[config.mk]
export PLATFORM = asap7
export DESIGN_NAME = control_sequencer
export DESIGN_NICKNAME = d
export VERILOG_FILES = /design/src/rtl/control_pkg.sv /design/src/rtl/control_sequencer_checker.sv /design/src/rtl/control_sequencer_reg_select_decoder.sv /design/src/rtl/control_sequencer.sv
export SDC_FILE = /design/constraint.sdc
export NUM_CORES = 1
export LEC_CHECK = 0
export ABC_AREA = 1
export BUFFER_PORTS_ARGS = -buffer_cell BUFx2_ASAP7_75t_R
export CAP_MARGIN = 25
export CORE_AREA = 1 1 8.5 8.7
export CORNER = WC
export CTS_CLUSTER_SIZE = 24
export DETAILED_ROUTE_END_ITERATION = 10
export DIE_AREA = 0 0 9.5 9.7
export GPL_TIMING_DRIVEN = 0
export PLACE_DENSITY = 0.82
export SLEW_MARGIN = 20
export SYNTH_ARGS = -nofsm -noshare
export SYNTH_HDL_FRONTEND = slang
export SYNTH_SLANG_ARGS = --single-unit
[constraint.sdc]
# times in ps, capacitances in fF
create_clock -name clock -period 685 [get_ports clock]
set_clock_uncertainty 20 [all_clocks]
set_input_delay 68.5 -clock clock [delete_from_list [all_inputs] [get_ports clock]]
set_output_delay 68.5 -clock clock [all_outputs]
set_load 2 [all_outputs]
[src/rtl/control_pkg.sv]
// Opcodes, state encoding and IR field layout shared by control_sequencer.
// Opcodes 0x12/0x13 decode as I/O instructions only when SEQ_IO_INSTR_EN is defined.
package control_pkg;

    localparam int IR_OP_MSB = 31;
    localparam int IR_OP_LSB = 27;
    localparam int IR_RA_MSB = 26;
    localparam int IR_RA_LSB = 23;
    localparam int IR_RB_MSB = 22;
    localparam int IR_RB_LSB = 19;
    localparam int IR_RC_MSB = 18;
    localparam int IR_RC_LSB = 15;

    localparam logic [4:0] OP_ADD  = 5'h00;
    localparam logic [4:0] OP_SUB  = 5'h01;
    localparam logic [4:0] OP_AND  = 5'h02;
    localparam logic [4:0] OP_OR   = 5'h03;
    localparam logic [4:0] OP_SHR  = 5'h04;
    localparam logic [4:0] OP_SHRA = 5'h05;
    localparam logic [4:0] OP_SHL  = 5'h06;
    localparam logic [4:0] OP_ROR  = 5'h07;
    localparam logic [4:0] OP_ROL  = 5'h08;
    localparam logic [4:0] OP_ADDI = 5'h09;
    localparam logic [4:0] OP_ANDI = 5'h0A;
    localparam logic [4:0] OP_ORI  = 5'h0B;
    localparam logic [4:0] OP_MUL  = 5'h0C;
    localparam logic [4:0] OP_DIV  = 5'h0D;
    localparam logic [4:0] OP_NEG  = 5'h0E;
    localparam logic [4:0] OP_NOT  = 5'h0F;
    localparam logic [4:0] OP_LD   = 5'h10;
    localparam logic [4:0] OP_ST   = 5'h11;
    localparam logic [4:0] OP_IN   = 5'h12;
    localparam logic [4:0] OP_OUT  = 5'h13;
    localparam logic [4:0] OP_NOP  = 5'h1A;
    localparam logic [4:0] OP_HALT = 5'h1B;

    typedef enum logic [3:0] {
        ST_RESET = 4'd0,
        ST_T0    = 4'd1,
        ST_T1    = 4'd2,
        ST_T2    = 4'd3,
        ST_T3    = 4'd4,
        ST_E0    = 4'd5,
        ST_E1    = 4'd6,
        ST_E2    = 4'd7,
        ST_E3    = 4'd8,
        ST_E4    = 4'd9,
        ST_HALT  = 4'd10,
        ST_FAULT = 4'd11
    } state_e;

    typedef enum logic [3:0] {
        CL_RTYPE   = 4'd0,
        CL_IMM     = 4'd1,
        CL_UNARY   = 4'd2,
        CL_MULDIV  = 4'd3,
        CL_LD      = 4'd4,
        CL_ST      = 4'd5,
        CL_IN      = 4'd6,
        CL_OUT     = 4'd7,
        CL_NOP     = 4'd8,
        CL_HALT    = 4'd9,
        CL_ILLEGAL = 4'd10
    } op_class_e;

    function automatic op_class_e op_class(input logic [4:0] op);
        op_class_e cls;
        case (op)
            OP_ADD, OP_SUB, OP_AND, OP_OR, OP_SHR,
            OP_SHRA, OP_SHL, OP_ROR, OP_ROL:       cls = CL_RTYPE;
            OP_ADDI, OP_ANDI, OP_ORI:              cls = CL_IMM;
            OP_MUL, OP_DIV:                        cls = CL_MULDIV;
            OP_NEG, OP_NOT:                        cls = CL_UNARY;
            OP_LD:                                 cls = CL_LD;
            OP_ST:                                 cls = CL_ST;
`ifdef SEQ_IO_INSTR_EN
            OP_IN:                                 cls = CL_IN;
            OP_OUT:                                cls = CL_OUT;
`endif
            OP_NOP:                                cls = CL_NOP;
            OP_HALT:                               cls = CL_HALT;
            default:                               cls = CL_ILLEGAL;
        endcase
        return cls;
    endfunction

endpackage

[src/rtl/control_sequencer_checker.sv]
// Property checks on control_sequencer outputs: bus drivers never collide.
module control_sequencer_checker (
    input logic        clock,
    input logic        clear,
    input logic [24:0] bus_sel_i
);

    a_bus_onehot: assert property (@(posedge clock) disable iff (clear) $onehot0(bus_sel_i))
        else $error("control_sequencer: more than one bus source selected (%b)", bus_sel_i);

endmodule

[src/rtl/control_sequencer_reg_select_decoder.sv]
// 4-bit register field to 16-bit one-hot select, gated by an enable.
module reg_select_decoder (
    input  logic [3:0]  sel_i,
    input  logic        en_i,
    output logic [15:0] onehot_o
);

    // One-hot expansion of the selected register number
    always_comb begin
        onehot_o = 16'h0000;
        if (en_i) begin
            onehot_o[sel_i] = 1'b1;
        end else begin
            onehot_o = 16'h0000;
        end
    end

endmodule

[src/rtl/control_sequencer.sv]
// Hardwired Moore control unit: fetch / decode / execute sequencing for the bus datapath.
// Optional I/O instructions (in/out, OutPortin port) are enabled by defining SEQ_IO_INSTR_EN.
module control_sequencer
    import control_pkg::*;
#(
    parameter int MEM_WAIT_MAX = 15,
    parameter int OPW          = 5
) (
    input  logic           clock,
    input  logic           clear,
    input  logic [31:0]    IR,
    input  logic           mem_ready,
    output logic           PCout,
    output logic           Zhighout,
    output logic           Zlowout,
    output logic           MDRout,
    output logic           HIout,
    output logic           LOout,
    output logic           Yout,
    output logic           InPortout,
    output logic           CSignOut,
    output logic [15:0]    Rout,
    output logic [15:0]    Rin,
    output logic           MARin,
    output logic           PCin,
    output logic           MDRin,
    output logic           IRin,
    output logic           Yin,
    output logic           HIin,
    output logic           LOin,
    output logic           ZHighIn,
    output logic           ZLowIn,
    output logic           IncPC,
    output logic           Read,
    output logic           Write,
`ifdef SEQ_IO_INSTR_EN
    output logic           OutPortin,
`endif
    output logic [OPW-1:0] alu_op,
    output logic           run,
    output logic           illegal
);

    localparam int CNT_W = $clog2(MEM_WAIT_MAX + 1);

    state_e            state_q, state_d;
    logic [CNT_W-1:0]  wait_cnt_q, wait_cnt_d;
    op_class_e         cls_s;
    logic [4:0]        opcode_s;
    logic [3:0]        ra_s, rb_s, rc_s;
    logic [3:0]        rout_sel_s;
    logic              rout_en_s;
    logic              rin_en_s;
    logic [4:0]        alu_s;
    logic              wait_state_s;
    logic              wait_limit_s;
    logic              unused_ir_s;

    assign opcode_s    = IR[IR_OP_MSB:IR_OP_LSB];
    assign ra_s        = IR[IR_RA_MSB:IR_RA_LSB];
    assign rb_s        = IR[IR_RB_MSB:IR_RB_LSB];
    assign rc_s        = IR[IR_RC_MSB:IR_RC_LSB];
    assign unused_ir_s = ^IR[IR_RC_LSB-1:0];
    assign cls_s       = op_class(opcode_s);

    // Memory handshake states: fetch read, ld read, st write
    assign wait_state_s = (state_q == ST_T1)
                        | ((state_q == ST_E3) & (cls_s == CL_LD))
                        | ((state_q == ST_E4) & (cls_s == CL_ST));
    assign wait_limit_s = (wait_cnt_q == CNT_W'(MEM_WAIT_MAX - 1));

    // State and wait-counter registers with synchronous clear
    always_ff @(posedge clock) begin
        if (clear) begin
            state_q    <= ST_RESET;
            wait_cnt_q <= {CNT_W{1'b0}};
        end else begin
            state_q    <= state_d;
            wait_cnt_q <= wait_cnt_d;
        end
    end

    // Next-state logic; the counter is zero whenever a wait is not in progress
    always_comb begin
        state_d    = state_q;
        wait_cnt_d = {CNT_W{1'b0}};
        if (wait_state_s && !mem_ready) begin
            if (wait_limit_s) begin
                state_d = ST_FAULT;
            end else begin
                state_d    = state_q;
                wait_cnt_d = wait_cnt_q + CNT_W'(1);
            end
        end else begin
            case (state_q)
                ST_RESET: state_d = ST_T0;
                ST_T0:    state_d = ST_T1;
                ST_T1:    state_d = ST_T2;
                ST_T2:    state_d = ST_T3;
                ST_T3: begin
                    case (cls_s)
                        CL_NOP, CL_ILLEGAL: state_d = ST_T0;
                        CL_HALT:            state_d = ST_HALT;
                        default:            state_d = ST_E0;
                    endcase
                end
                ST_E0:    state_d = ((cls_s == CL_IN) || (cls_s == CL_OUT)) ? ST_T0 : ST_E1;
                ST_E1:    state_d = (cls_s == CL_UNARY) ? ST_T0 : ST_E2;
                ST_E2:    state_d = ((cls_s == CL_RTYPE) || (cls_s == CL_IMM)) ? ST_T0 : ST_E3;
                ST_E3:    state_d = (cls_s == CL_MULDIV) ? ST_T0 : ST_E4;
                ST_E4:    state_d = ST_T0;
                ST_HALT:  state_d = ST_HALT;
                ST_FAULT: state_d = ST_FAULT;
                default:  state_d = ST_FAULT;
            endcase
        end
    end

    // Moore control outputs decoded from state and instruction class
    always_comb begin
        PCout      = 1'b0;
        Zhighout   = 1'b0;
        Zlowout    = 1'b0;
        MDRout     = 1'b0;
        HIout      = 1'b0;
        LOout      = 1'b0;
        Yout       = 1'b0;
        InPortout  = 1'b0;
        CSignOut   = 1'b0;
        MARin      = 1'b0;
        PCin       = 1'b0;
        MDRin      = 1'b0;
        IRin       = 1'b0;
        Yin        = 1'b0;
        HIin       = 1'b0;
        LOin       = 1'b0;
        ZHighIn    = 1'b0;
        ZLowIn     = 1'b0;
        IncPC      = 1'b0;
        Read       = 1'b0;
        Write      = 1'b0;
`ifdef SEQ_IO_INSTR_EN
        OutPortin  = 1'b0;
`endif
        illegal    = 1'b0;
        rout_sel_s = ra_s;
        rout_en_s  = 1'b0;
        rin_en_s   = 1'b0;
        alu_s      = 5'h00;
        run        = (state_q != ST_RESET) && (state_q != ST_HALT) && (state_q != ST_FAULT);
        case (state_q)
            ST_T0: begin
                PCout = 1'b1;
                MARin = 1'b1;
                IncPC = 1'b1;
            end
            ST_T1: begin
                Read  = 1'b1;
                MDRin = 1'b1;
            end
            ST_T2: begin
                MDRout = 1'b1;
                IRin   = 1'b1;
            end
            ST_T3: illegal = (cls_s == CL_ILLEGAL);
            ST_E0: begin
                case (cls_s)
                    CL_RTYPE, CL_IMM, CL_LD, CL_ST: begin
                        rout_sel_s = rb_s;
                        rout_en_s  = 1'b1;
                        Yin        = 1'b1;
                    end
                    CL_MULDIV: begin
                        rout_sel_s = ra_s;
                        rout_en_s  = 1'b1;
                        Yin        = 1'b1;
                    end
                    CL_UNARY: begin
                        rout_sel_s = rb_s;
                        rout_en_s  = 1'b1;
                        alu_s      = opcode_s;
                        ZLowIn     = 1'b1;
                    end
`ifdef SEQ_IO_INSTR_EN
                    CL_IN: begin
                        InPortout = 1'b1;
                        rin_en_s  = 1'b1;
                    end
                    CL_OUT: begin
                        rout_sel_s = ra_s;
                        rout_en_s  = 1'b1;
                        OutPortin  = 1'b1;
                    end
`endif
                    default: ;
                endcase
            end
            ST_E1: begin
                case (cls_s)
                    CL_RTYPE, CL_MULDIV: begin
                        rout_sel_s = (cls_s == CL_RTYPE) ? rc_s : rb_s;
                        rout_en_s  = 1'b1;
                        alu_s      = opcode_s;
                        ZLowIn     = 1'b1;
                        ZHighIn    = 1'b1;
                    end
                    CL_IMM: begin
                        CSignOut = 1'b1;
                        alu_s    = opcode_s;
                        ZLowIn   = 1'b1;
                    end
                    CL_LD, CL_ST: begin
                        CSignOut = 1'b1;
                        alu_s    = OP_ADD;
                        ZLowIn   = 1'b1;
                    end
                    CL_UNARY: begin
                        Zlowout  = 1'b1;
                        rin_en_s = 1'b1;
                    end
                    default: ;
                endcase
            end
            ST_E2: begin
                case (cls_s)
                    CL_RTYPE, CL_IMM: begin
                        Zlowout  = 1'b1;
                        rin_en_s = 1'b1;
                    end
                    CL_MULDIV: begin
                        Zlowout = 1'b1;
                        LOin    = 1'b1;
                    end
                    CL_LD, CL_ST: begin
                        Zlowout = 1'b1;
                        MARin   = 1'b1;
                    end
                    default: ;
                endcase
            end
            ST_E3: begin
                case (cls_s)
                    CL_MULDIV: begin
                        Zhighout = 1'b1;
                        HIin     = 1'b1;
                    end
                    CL_LD: begin
                        Read  = 1'b1;
                        MDRin = 1'b1;
                    end
                    CL_ST: begin
                        rout_sel_s = ra_s;
                        rout_en_s  = 1'b1;
                        MDRin      = 1'b1;
                    end
                    default: ;
                endcase
            end
            ST_E4: begin
                case (cls_s)
                    CL_LD: begin
                        MDRout   = 1'b1;
                        rin_en_s = 1'b1;
                    end
                    CL_ST:   Write = 1'b1;
                    default: ;
                endcase
            end
            default: ;
        endcase
    end

    assign alu_op = OPW'(alu_s);

    reg_select_decoder u_rout_dec (
        .sel_i    (rout_sel_s),
        .en_i     (rout_en_s),
        .onehot_o (Rout)
    );

    // Destination register is always the Ra field
    reg_select_decoder u_rin_dec (
        .sel_i    (ra_s),
        .en_i     (rin_en_s),
        .onehot_o (Rin)
    );

    control_sequencer_checker u_checker (
        .clock     (clock),
        .clear     (clear),
        .bus_sel_i ({PCout, Zhighout, Zlowout, MDRout, HIout, LOout, Yout,
                     InPortout, CSignOut, Rout})
    );

endmodule

* Yosys cells after proc, flatten, opt, wreduce, memory -nomap -nowiden
Memories as Yosys holds them, arrays and structs flattened.
Index checks and enable logic that the tools add are counted.
** Word-level totals
- Bits in registers :: 8
- Logic and storage cells :: 107
- Output and inout bits :: 60
- Input bits :: 35
- Bits in latches :: 0
- Memories :: 1
- RAM bits :: 0
- Memory bits (read-only) :: 128
** Memory list
- (name not given) :: depth 32, bits a word 4, rd ports 1, clocked after memory_dff 0, write ports 0, line control_pkg.sv:68 : case (op)
** Cells by class
- Multipliers :: 0
- Magnitude comparators :: 4
- Shift operators :: 0
- Bitwise operators :: 5
- Add/sub/neg operators :: 1
- Divide/modulo/power cells :: 0
- Equality and inequality tests :: 24
- Mux-type cells :: 48
- Reduce and logical (&&, ||, !) cells :: 22
** Operators by type and width (number)
- case mux 4 bit (10 select lines) :: 1
- == test 4 x 3 -> 1 bit, second input constant :: 8
- 2-to-1 mux 16 bit :: 2
- == test 4 bit, second input constant :: 7
- 2-to-1 mux 4 bit :: 7
- 2-to-1 mux 1 bit :: 21
- == test 4 x 2 -> 1 bit, second input constant :: 4
- case mux 4 bit (2 select lines) :: 2
- case mux 1 bit (2 select lines) :: 6
- less-than comparator 4 x 5 -> 1 bit, second input constant :: 2
- 2-to-1 mux 5 bit :: 2
- case mux 5 bit (2 select lines) :: 1
- OR reduction 2 bit :: 5
- OR reduction 5 bit :: 2
- OR reduction 3 bit :: 3
- demux 1 bit (select 4 bit) :: 2
- == test 4 x 1 -> 1 bit, second input constant :: 2
- >= comparator 4 x 1 -> 1 bit, second input constant :: 2
- zero test 4 bit :: 2
- inequality test 4 bit, second input constant :: 2
- 2-to-1 mux 3 bit :: 2
- case mux 1 bit (3 select lines) :: 2
- OR reduction 6 bit :: 1
- logical AND 1 bit :: 5
- 8 further kinds :: 11

* Longest topological paths before layout
Gate-level depths: netlist of the first run.
An unclocked memory read counts as a cell.
- Word-level depth :: 10
- Depth in mapped cells :: 13
- Depth with buffers taken out :: 12

* Cells and area by module
From an unflattened synthesis of the first run, not the netlist that was laid out.
** Unflattened totals
- Cell total of the unflattened synthesis :: 253
- Area total of the unflattened synthesis :: 27.192 um^2
** Modules (own cells, without submodules)
- control_sequencer :: seq. area each 2.333 um^2, cells each 197, times used 1, area an instance 20.835 um^2
- reg_select_decoder :: seq. area each 0.000 um^2, cells each 28, times used 2, area an instance 3.178 um^2

* Least setup slack after synthesis of the first run
No wires, ideal clock.
- Path type :: reg-to-output
- From :: register state_q[3]
- To :: output Rout[10]
- Stages on the path, launching flop included :: 12
- Data required time :: 596.5 ps
- Buffers on the path :: 0
- Path slack :: 147.1 ps
- Arrival :: 449.4 ps
- Cell sequence :: DFFHQNx1 INVx2 NOR2x1 AND2x4 INVx2 NOR2x2 AND3x1 AOI21x1 NAND2x1 NOR2x2 NAND2x2 NOR2x1
** On the way
- Word-level cells in the longest chain between the ends :: 7
- Elaborated cells on any way between the ends :: 11
- Classes of those cells :: order compare: 2; eq/ne: 3; mux: 5; reduce/logical: 1
** RTL lines
- start, declared :: line control_sequencer.sv:46 : state_e state_q, state_d;
- start signal, assigned :: line control_sequencer.sv:78 : state_q <= state_d;
- == test 4 x 3 -> 1 bit :: line control_sequencer.sv:151 : case (state_q)
- case mux 4 bit (2 select lines) :: line control_sequencer.sv:151
- less-than comparator 4 x 5 -> 1 bit (not written as such) or >= comparator 4 x 1 -> 1 bit (tied branches) :: line control_sequencer_reg_select_decoder.sv:12 : onehot_o[sel_i] = 1'b1;
- logical AND 1 bit (not written as such) :: line control_sequencer_reg_select_decoder.sv:12
- 2-to-1 mux 1 bit (not written as such) :: line control_sequencer_reg_select_decoder.sv:12
- demux 1 bit (select 4 bit) :: line control_sequencer_reg_select_decoder.sv:12
- 2-to-1 mux 16 bit (*) :: line control_sequencer_reg_select_decoder.sv:11 : if (en_i) begin
- end, declared :: line control_sequencer.sv:22 : output logic [15:0] Rout,
Every way passes the cells marked *; elsewhere a longest branch is shown, timed or not.

* Worst setup path in the final report of the first run
- From :: register state_q[3]
- To :: output Rout[8]
Same word-level chain as after synthesis.

==> flow_summary.yaml, run 1 <==
timing:
  timing.hold.ws_ps: 17.8
  finalSetupViolations: 0
  rsz0062_at_grt: "false"
  slew_violations: 0
  tightest_slew_ps: 105
  fmax_ghz: 1.53
  setup_ws_ps: 33.1
  finalCritPeriodShare: 0.952
  hold_violations: 0
  slew_headroom: 0.672
  tns_ps: 0
  period_minus_slack_ps: 652
flow_run:
  maxCapViolCount: 0
synth:
  synth-warning-count: 1
  synth_seq_area_share: 0.0871
  yosys-top-cells-area: "NOR2x1 19%, NAND2x1 9.2%, DFFHQNx1 8.7%, OAI21x1 7.0%, AOI21x1 6.5%"
  async_reset_ff_frac: 0
  ys_ff_latch: 8
  synth.top_cell.area_share: 0.193
  ys_types: 32
  syn_area_per_cell_um2: 0.0999
  ys.flop_type: "DFFHQNx1"
  ys_top_cells_by_count: "59 x NOR2x1, 31 x INVx1, 28 x NAND2x1"
  synthCells: 268
  synth_most_common_cell: "NOR2x1"
  synthesis.area_um2: 26.8
  yosys.area.top_type: "NOR2x1"
worst_hold_path:
  hp-class: "in -> reg"
  hold_start: "clear"
  hold_depth: 2
  whs_endpoint: "state_q[2]"
grt:
  grt_pass1_wl_um: 965
  grt_pass1_vias: 2250
  globalRouteTotalUtil: 0.0770
  grt-ovfl-total: 0
  grt_max_degree: 11
clock_tree:
  cts_setup_buffers: 0
  clkSinkCount: 8
  cts_root_buf: "BUFx2"
  postCtsHoldBufs: 0
  h-tree-depth: 1
  cts-resized-gates: 0
  cts_tree: "done"
  cts_buffers: 3
  clk_latency_ps: 55
  clk_pin_slew_ps: 23
  clock_path_buffers: 2
power_and_ir_drop:
  p_leak_nw: 469
  power_density_nw_per_um2: 2440
  ir_drop_uv: 822
  fin_total_pwr_mw: 0.0827
placed_design:
  pre_cts_ws_ps: 73.2
  dp_cells: 398
  placed_cell_area_um2: 33.7
  portBuffers: 69
  gp_congestion: 0.558
  dp_hpwl_um: 532
final_layout:
  final_area_um2: 33.9
  n_antenna_cell: 0
  area_delta_synth_final_pct: 26.7
  fill_cells: 332
  fin_nets: 382
  drive_gt1_frac: 0.420
  final_util: 0.602
  layout.cells.non_filler: 401
setup_path:
  r2r_cells: 10
  critPathKind: "reg -> out"
  worstReg2RegEnd: "wait_cnt_q[1]"
  reg2reg_from: "state_q[3]"
  cp_data_required_time_ps: 597
  crit_path_max_fanout: 7
  endpoint_kind: "output pin"
  crit_path_start_kind: "flop"
  rrSetupSlack_ps: 198
  arrival_ps: 563
floorplan:
  io_pins: 95
  die_x_um: 9.50
  die_h_um: 9.70
  initial_core_util: 0.475
  dieArea_um2: 92.2
  core_um2: 56.3
  rows: 28
routing:
  vias: 2283
  ant_nets: 0
  vias_per_cell: 5.69
  drc: 0
  wire_per_inst_um: 1.46
  drt_iter0_drc: 23
  drtPass1Iterations: 2
  drt_wl_total_um: 586
run_status:
  status: "finished, final reports clean"
-- area by class of cell --
type                            instances  area [um^2]  area share
Buffer                                 16         1.44      0.0425
Timing Repair Buffer                   69         5.03       0.148
Sequential cell                         8         2.33      0.0688
Tap cell                               56         1.63      0.0481
Multi-Input combinational cell        202         21.0       0.620
Inverter                               41         1.98      0.0584
Tie cell                                6        0.262     0.00774
Clock buffer                            3        0.219     0.00645
-- where the power goes --
group / total (mW) / leakage, nW / internal, mW / switching, mW
combinational: 0.0603 / 445 / 0.0257 / 0.0342
clock: 0.00694 / 2.83 / 0.00347 / 0.00347
sequential: 0.0154 / 21.0 / 0.0144 / 0.000952
total: 0.0827 / 469 / 0.0436 / 0.0387
-- worst max path at each step --
stage / slack, ps / start / end
global placement: 85 / IR[31] / Rout[8]
floorplan: 147 / state_q[3] / Rout[10]
detailed placement: 73 / IR[31] / Rout[8]
finish: 33 / state_q[3] / Rout[8]
CTS: 16 / state_q[3] / Rout[8]
global route: 6 / state_q[3] / Rout[1]
-- registers in the layout (all words and copies together) (netlist names) --
| name | count |
|---|---|
| state_q | 4 |
| wait_cnt_q | 4 |
-- cells by family after synthesis --
logic type,synth area share
and+or+nand+nor,0.563
buffers and inverters,0.128
AOI/OAI and AO/OA,0.209
DFF,0.0871
xor gates and xnor gates,0.0120
other,0.00163
-- critical path, stage by stage (launching register included) --
cell      delay [ps]
DFFHQNx1         100
INVx2             37
NOR2x2            34
AND2x4            46
INVx2             26
NOR2x2            26
AND3x1            44
AOI21x1           18
NAND2x1           44
NOR2x2            37
NAND2x2           34
NOR2x1            21
BUFx2             36
-- layout by cell type (no fill, tap or decap), types with 3 or more instances in the layout --
cell type | Yosys | layout
BUFx2 | 9 | 81
NOR2x1 | 59 | 58
INVx1 | 31 | 31
NAND2x1 | 28 | 28
AND2x2 | 19 | 19
OAI21x1 | 16 | 16
AOI21x1 | 15 | 15
AO21x1 | 11 | 11
OR3x1 | 10 | 10
NOR2x2 | 8 | 9
INVx2 | 8 | 8
AND3x1 | 8 | 8
DFFHQNx1 | 8 | 8
NAND2x2 | 7 | 7
TIELOx1 | 1 | 6
BUFx3 | 4 | 4
BUFx6f | 3 | 3
OA21x2 | 3 | 3
NAND3x1 | 3 | 3
-- per-layer routing --
layer  GRT usage  wire length, um  up-vias
M1             -                -      977
M2         0.165              211     1136
M3         0.161              278      145
M4        0.0288               78       25
M5        0.0162               17        0
M6             0                0        0
M7             0                0        -
(Power assumes the default switching activity.)
==> inputs of run 2 (changes only) <==
--- a/config.mk
+++ b/config.mk
@@ -5,16 +5,15 @@
 export SDC_FILE = /design/constraint.sdc
 export NUM_CORES = 1
 export LEC_CHECK = 0
-export ABC_AREA = 1
 export BUFFER_PORTS_ARGS = -buffer_cell BUFx2_ASAP7_75t_R
 export CAP_MARGIN = 25
-export CORE_AREA = 1 1 8.5 8.7
+export CORE_AREA = 1 1 8.3 8.5
 export CORNER = WC
 export CTS_CLUSTER_SIZE = 24
 export DETAILED_ROUTE_END_ITERATION = 10
-export DIE_AREA = 0 0 9.5 9.7
+export DIE_AREA = 0 0 9.3 9.5
 export GPL_TIMING_DRIVEN = 0
-export PLACE_DENSITY = 0.82
+export PLACE_DENSITY = 0.83
 export SLEW_MARGIN = 20
 export SYNTH_ARGS = -nofsm -noshare
 export SYNTH_HDL_FRONTEND = slang
==> run 2 against run 1 <==
- flip-flop and latch count stayed put
- register-to-register slack worse by 5 ps
- count of clock-buffer cells in the layout stayed put
- sequential power is 11% higher
- clock power is 2% lower
- critical endpoint unchanged
- highest routed layer unchanged
- worst setup slack better by 17 ps
- hold slack worse by 3.7 ps
==> flow_summary.yaml, run 2 <==
routing:
  drt_iter0_drc: 62
  drt_wl_total_um: 659
  vias_per_cell: 6.87
  vias: 2626
  drtPass1Iterations: 3
  drc: 0
  ant_nets: 0
  wire_per_inst_um: 1.73
synth:
  yosys-top-cells-area: "AND2x2 12%, AND3x1 12%, DFFHQNx1 9.2%, BUFx2 5.2%, AND4x1 4.4%"
  synthesis.area_um2: 25.4
  synth_seq_area_share: 0.0920
  synth.top_cell.area_share: 0.117
  ys.flop_type: "DFFHQNx1"
  synth-warning-count: 1
  syn_area_per_cell_um2: 0.102
  yosys.area.top_type: "AND2x2"
  ys_types: 40
  synthCells: 249
  ys_ff_latch: 8
  ys_top_cells_by_count: "34 x AND2x2, 34 x AND3x1, 23 x INVx1"
  async_reset_ff_frac: 0
setup_path:
  crit_path_max_fanout: 9
  critPathTopFamily: "simple AND/OR/NAND/NOR gates"
  critPathKind: "reg -> out"
  rrSetupSlack_ps: 193
  reg2reg_from: "state_q[3]"
  slowest_delay_ps: 95
  cp_data_required_time_ps: 597
  worstReg2RegEnd: "state_q[1]"
  path_cells: "INVx1 -> AND4x1 -> BUFx2 -> AND3x1 -> OA22x2 -> AND3x2 -> AND3x1 -> BUFx2"
  critical_path_buf_inv_count: 3
  cpMaxStageDelayCell: "DFFHQNx1"
  r2r_cells: 8
  endpoint_kind: "output pin"
  crit_path_start_kind: "flop"
  arrival_ps: 546
timing:
  tightest_slew_ps: 95.2
  rsz0062_at_grt: "false"
  hold_violations: 0
  slew_headroom: 0.702
  finalCritPeriodShare: 0.926
  finalSetupViolations: 0
  timing.hold.ws_ps: 14.1
  fmax_ghz: 1.58
  tns_ps: 0
  period_minus_slack_ps: 634
  slew_violations: 0
clock_tree:
  clkSinkCount: 8
  cts_root_buf: "BUFx2"
  cts_setup_buffers: 0
  h-tree-depth: 1
  postCtsHoldBufs: 0
  clk_latency_ps: 55
  cts_buffers: 3
  cts_tree: "done"
  clk_pin_slew_ps: 23
  clock_path_buffers: 2
  cts-resized-gates: 0
worst_hold_path:
  whs_endpoint: "wait_cnt_q[3]"
  hp-class: "in -> reg"
  hold_depth: 2
  hold_start: "clear"
floorplan:
  initial_core_util: 0.481
  rows: 27
  dieArea_um2: 88.4
  io_pins: 95
  die_h_um: 9.50
  core_um2: 52.8
  die_x_um: 9.30
final_layout:
  fill_cells: 327
  n_antenna_cell: 0
  top_regs: "state_q x4, wait_cnt_q x4"
  mostFrequentLayoutCell: "BUFx2"
  final_cell_mix: "92 x BUFx2, 34 x AND3x1, 34 x AND2x2, 23 x INVx1, 12 x OR3x1"
  drive_gt1_frac: 0.521
  fin_nets: 365
  area_delta_synth_final_pct: 28.3
placed_design:
  dp_hpwl_um: 565
  portBuffers: 71
  gp_congestion: 0.543
power_and_ir_drop:
  power_density_nw_per_um2: 2840
  clock_power_share: 0.073
  ir_drop_uv: 874
  p_int_mw: 0.0514
  swShare: 0.439
  pwr-share-seq: 0.184
  p_leak_nw: 483
  combPwrFrac: 0.742
  p_sw_mw: 0.0406
grt:
  globalRouteTotalUtil: 0.0874
  grt_pass1_vias: 2294
  grt-ovfl-total: 0
  grt_use_m2: 0.190
  grt_pass1_wl_mm: 1.03
  grt_use_m3: 0.184
  grt_max_degree: 11
  m4_usage: 0.0243
  busiest_layer: "M2"
flow_run:
  maxCapViolCount: 0
run_status:
  status: "finished, final reports clean"
[run 2: cells by family after synthesis]
kind of cell / Yosys count / share of synthesized area
compound gates: 64 / 0.325
buf+inv: 48 / 0.117
fa+ha+maj: 1 / 0.00517
xor+xnor: 1 / 0.00632
flops: 8 / 0.0920
simple gates: 126 / 0.453
other cells: 1 / 0.00172
[run 2: area by class of cell]
cell class	instances	area, um^2	share of cell area
well taps	54	1.57	0.0484
flip-flops and latches	8	2.33	0.0717
tie cells	6	0.262	0.00806
repair buffers	71	5.18	0.159
inverters	26	1.18	0.0363
multi-input cells	192	20.0	0.615
plain buffers	22	1.78	0.0546
clock buffers	3	0.219	0.00672
[run 2: layer usage]
| metal | routed length [um] | vias to the layer above |
|---|---|---|
| M7 | 0 | - |
| M4 | 69 | 48 |
| M5 | 35 | 0 |
| M1 | - | 1049 |
| M2 | 231 | 1349 |
| M3 | 323 | 180 |
| M6 | 0 | 0 |
[run 2: through the flow]
step / power (mW) / std cells / worst slack [ps] / utilization / cell area (um^2)
after CTS: 0.0921 / 382 / 51.5 / 0.617 / 32.6
after floorplan: 0.0715 / 254 / 167 / - / 25.6
final: 0.0925 / 382 / 50.6 / 0.617 / 32.6
after global routing: 0.0959 / 382 / 27.4 / 0.617 / 32.6
after detailed placement: 0.0856 / 379 / 102 / 0.613 / 32.3
after global placement: 0.0852 / 379 / 108 / 0.613 / 32.3
[run 2: power by group through the flow]
stage          Sequential [mW]  Clock (mW)  Combinational [mW]
6_report                0.0171     0.00679              0.0687
3_3_place_gp            0.0174           0              0.0677
2_1_floorplan           0.0172           0              0.0543
4_1_cts                 0.0171     0.00678              0.0682
5_1_grt                 0.0173     0.00731              0.0714
3_5_place_dp            0.0174           0              0.0681
[run 2: worst max-delay path by stage]
| stage | start | end | slack [ps] | cells after the start |
|---|---|---|---|---|
| global placement | IR[29] | Rout[4] | 108 | 9 |
| floorplan | state_q[0] | Rout[0] | 167 | 7 |
| CTS | state_q[0] | Rout[8] | 51 | 8 |
| finish | state_q[0] | Rout[8] | 51 | 8 |
| global route | state_q[0] | Rout[8] | 27 | 8 |
| detailed placement | IR[29] | Rout[8] | 102 | 9 |
==> inputs of run 3 (changes only) <==
--- a/config.mk
+++ b/config.mk
@@ -7,13 +7,15 @@
 export LEC_CHECK = 0
 export BUFFER_PORTS_ARGS = -buffer_cell BUFx2_ASAP7_75t_R
 export CAP_MARGIN = 25
-export CORE_AREA = 1 1 8.3 8.5
+export CELL_PAD_IN_SITES_DETAIL_PLACEMENT = 1
+export CELL_PAD_IN_SITES_GLOBAL_PLACEMENT = 1
+export CORE_AREA = 1 1 9.7 9.9
 export CORNER = WC
 export CTS_CLUSTER_SIZE = 24
 export DETAILED_ROUTE_END_ITERATION = 10
-export DIE_AREA = 0 0 9.3 9.5
+export DIE_AREA = 0 0 10.7 10.9
 export GPL_TIMING_DRIVEN = 0
-export PLACE_DENSITY = 0.83
+export PLACE_DENSITY = 0.82
 export SLEW_MARGIN = 20
 export SYNTH_ARGS = -nofsm -noshare
 export SYNTH_HDL_FRONTEND = slang
==> run 3 against run 2 <==
- register-to-register slack lost 2 ps
- sequential share of layout area shrank 0.064 points
- die area grew 32%
- utilization shrank 18 points
- worst setup slack lost 1.3 ps
- combinational power grew 0.6%
- hold slack gained 2.1 ps
- critical path depth is the same
==> flow_summary.yaml, run 3 (synthesized netlist as in run 2, its figures left out) <==
run_status:
  status: "finished, final reports clean"
setup_path:
  crit_path_max_fanout: 9
  endpoint_kind: "output pin"
  crit_path_start_kind: "flop"
  cpMaxStageDelayCell: "DFFHQNx1"
  slowest_delay_ps: 96
  cp_data_required_time_ps: 597
  arrival_ps: 547
  critPathKind: "reg -> out"
  critical_path_buf_inv_count: 3
  critPathTopFamily: "simple AND/OR/NAND/NOR gates"
  rrSetupSlack_ps: 190
  path_cells: "INVx1 -> AND4x1 -> BUFx2 -> AND3x1 -> OA22x2 -> AND3x2 -> AND3x1 -> BUFx2"
timing:
  rsz0062_at_grt: "false"
  hold_violations: 0
  tightest_slew_ps: 100
  slew_headroom: 0.687
  fmax_ghz: 1.57
  period_minus_slack_ps: 636
  finalSetupViolations: 0
  tns_ps: 0
  finalCritPeriodShare: 0.928
  slew_violations: 0
  timing.hold.ws_ps: 16.2
placed_design:
  portBuffers: 71
  dp_cells: 389
  gp_congestion: 0.572
  dp_hpwl_um: 641
power_and_ir_drop:
  clock_power_share: 0.073
  pwr-share-seq: 0.184
  power_density_nw_per_um2: 2830
  combPwrFrac: 0.743
  swShare: 0.442
  p_int_mw: 0.0514
  p_sw_mw: 0.0412
  ir_drop_uv: 688
  p_leak_nw: 483
routing:
  wire_per_inst_um: 1.89
  vias_per_cell: 6.79
  drt_iter0_drc: 65
  ant_nets: 0
  vias: 2661
  drtPass1Iterations: 4
  drt_wl_total_um: 742
  drc: 0
final_layout:
  fill_cells: 599
  top_regs: "state_q x4, wait_cnt_q x4"
  drive_gt1_frac: 0.521
  area_delta_synth_final_pct: 29.5
  final_util: 0.440
  fin_nets: 365
  final_cell_mix: "92 x BUFx2, 34 x AND3x1, 34 x AND2x2, 23 x INVx1, 12 x OR3x1"
  mostFrequentLayoutCell: "BUFx2"
  layout.cells.non_filler: 392
  n_antenna_cell: 0
grt:
  grt_pass1_vias: 2502
  globalRouteTotalUtil: 0.0758
  grt_max_degree: 11
  grt-ovfl-total: 0
  grt_pass1_wl_mm: 1.19
clock_tree:
  h-tree-depth: 1
  cts_tree: "done"
  clk_pin_slew_ps: 21
  cts_setup_buffers: 0
  clkSinkCount: 8
  cts_buffers: 3
  cts-resized-gates: 0
  clock_path_buffers: 2
  postCtsHoldBufs: 0
  cts_root_buf: "BUFx2"
  clk_latency_ps: 54
worst_hold_path:
  hp-class: "in -> reg"
floorplan:
  io_pins: 95
  rows: 32
  initial_core_util: 0.340
  die_h_um: 10.9
  dieArea_um2: 117
  core_um2: 74.6
  die_x_um: 10.7
flow_run:
  maxCapViolCount: 0
[run 3: path summary, 6_finish.rpt]
kind | start | end | cells past startpoint
min | clear | state_q[3] | 2
max | state_q[0] | Rout[10] | 8
max reg2reg | state_q[3] | state_q[1] | 8
min reg2reg | wait_cnt_q[3] | wait_cnt_q[3] | 3
[run 3: per-layer routing]
metal	part of all wire	vias to the layer above	routed length [um]	track usage
M5	0.046	0	34	0.0202
M6	0	0	0	0
M7	0	-	0	0
M3	0.49	162	360	0.154
M1	-	1049	-	-
M4	0.093	44	69	0.0195
M2	0.37	1406	277	0.173
[run 3: power groups by stage]
stage                     clock network [mW]  logic, mW  registers, mW
final                                0.00675     0.0691         0.0171
after global routing                 0.00738     0.0725         0.0173
after CTS                            0.00685     0.0694         0.0171
after detailed placement                   0     0.0692         0.0175
after global placement                     0     0.0688         0.0175
after floorplan                            0     0.0543         0.0172
[run 3: area by class of cell]
class | count | area [um^2] | area share
tie cells | 6 | 0.262 | 0.00799
repair buffers | 71 | 5.18 | 0.158
multi-input cells | 192 | 20.0 | 0.610
flip-flops and latches | 8 | 2.33 | 0.0710
clock buffers | 3 | 0.219 | 0.00666
plain buffers | 22 | 1.78 | 0.0542
inverters | 26 | 1.18 | 0.0360
well taps | 64 | 1.87 | 0.0568
[run 3: through the flow]
stage / setup slack, ps / total power, mW / area (um^2)
2_1_floorplan: 167 / 0.0715 / 25.6
3_3_place_gp: 103 / 0.0862 / 32.6
3_5_place_dp: 101 / 0.0867 / 32.6
4_1_cts: 49.5 / 0.0934 / 32.8
5_1_grt: 26.4 / 0.0971 / 32.8
6_report: 49.3 / 0.0930 / 32.8
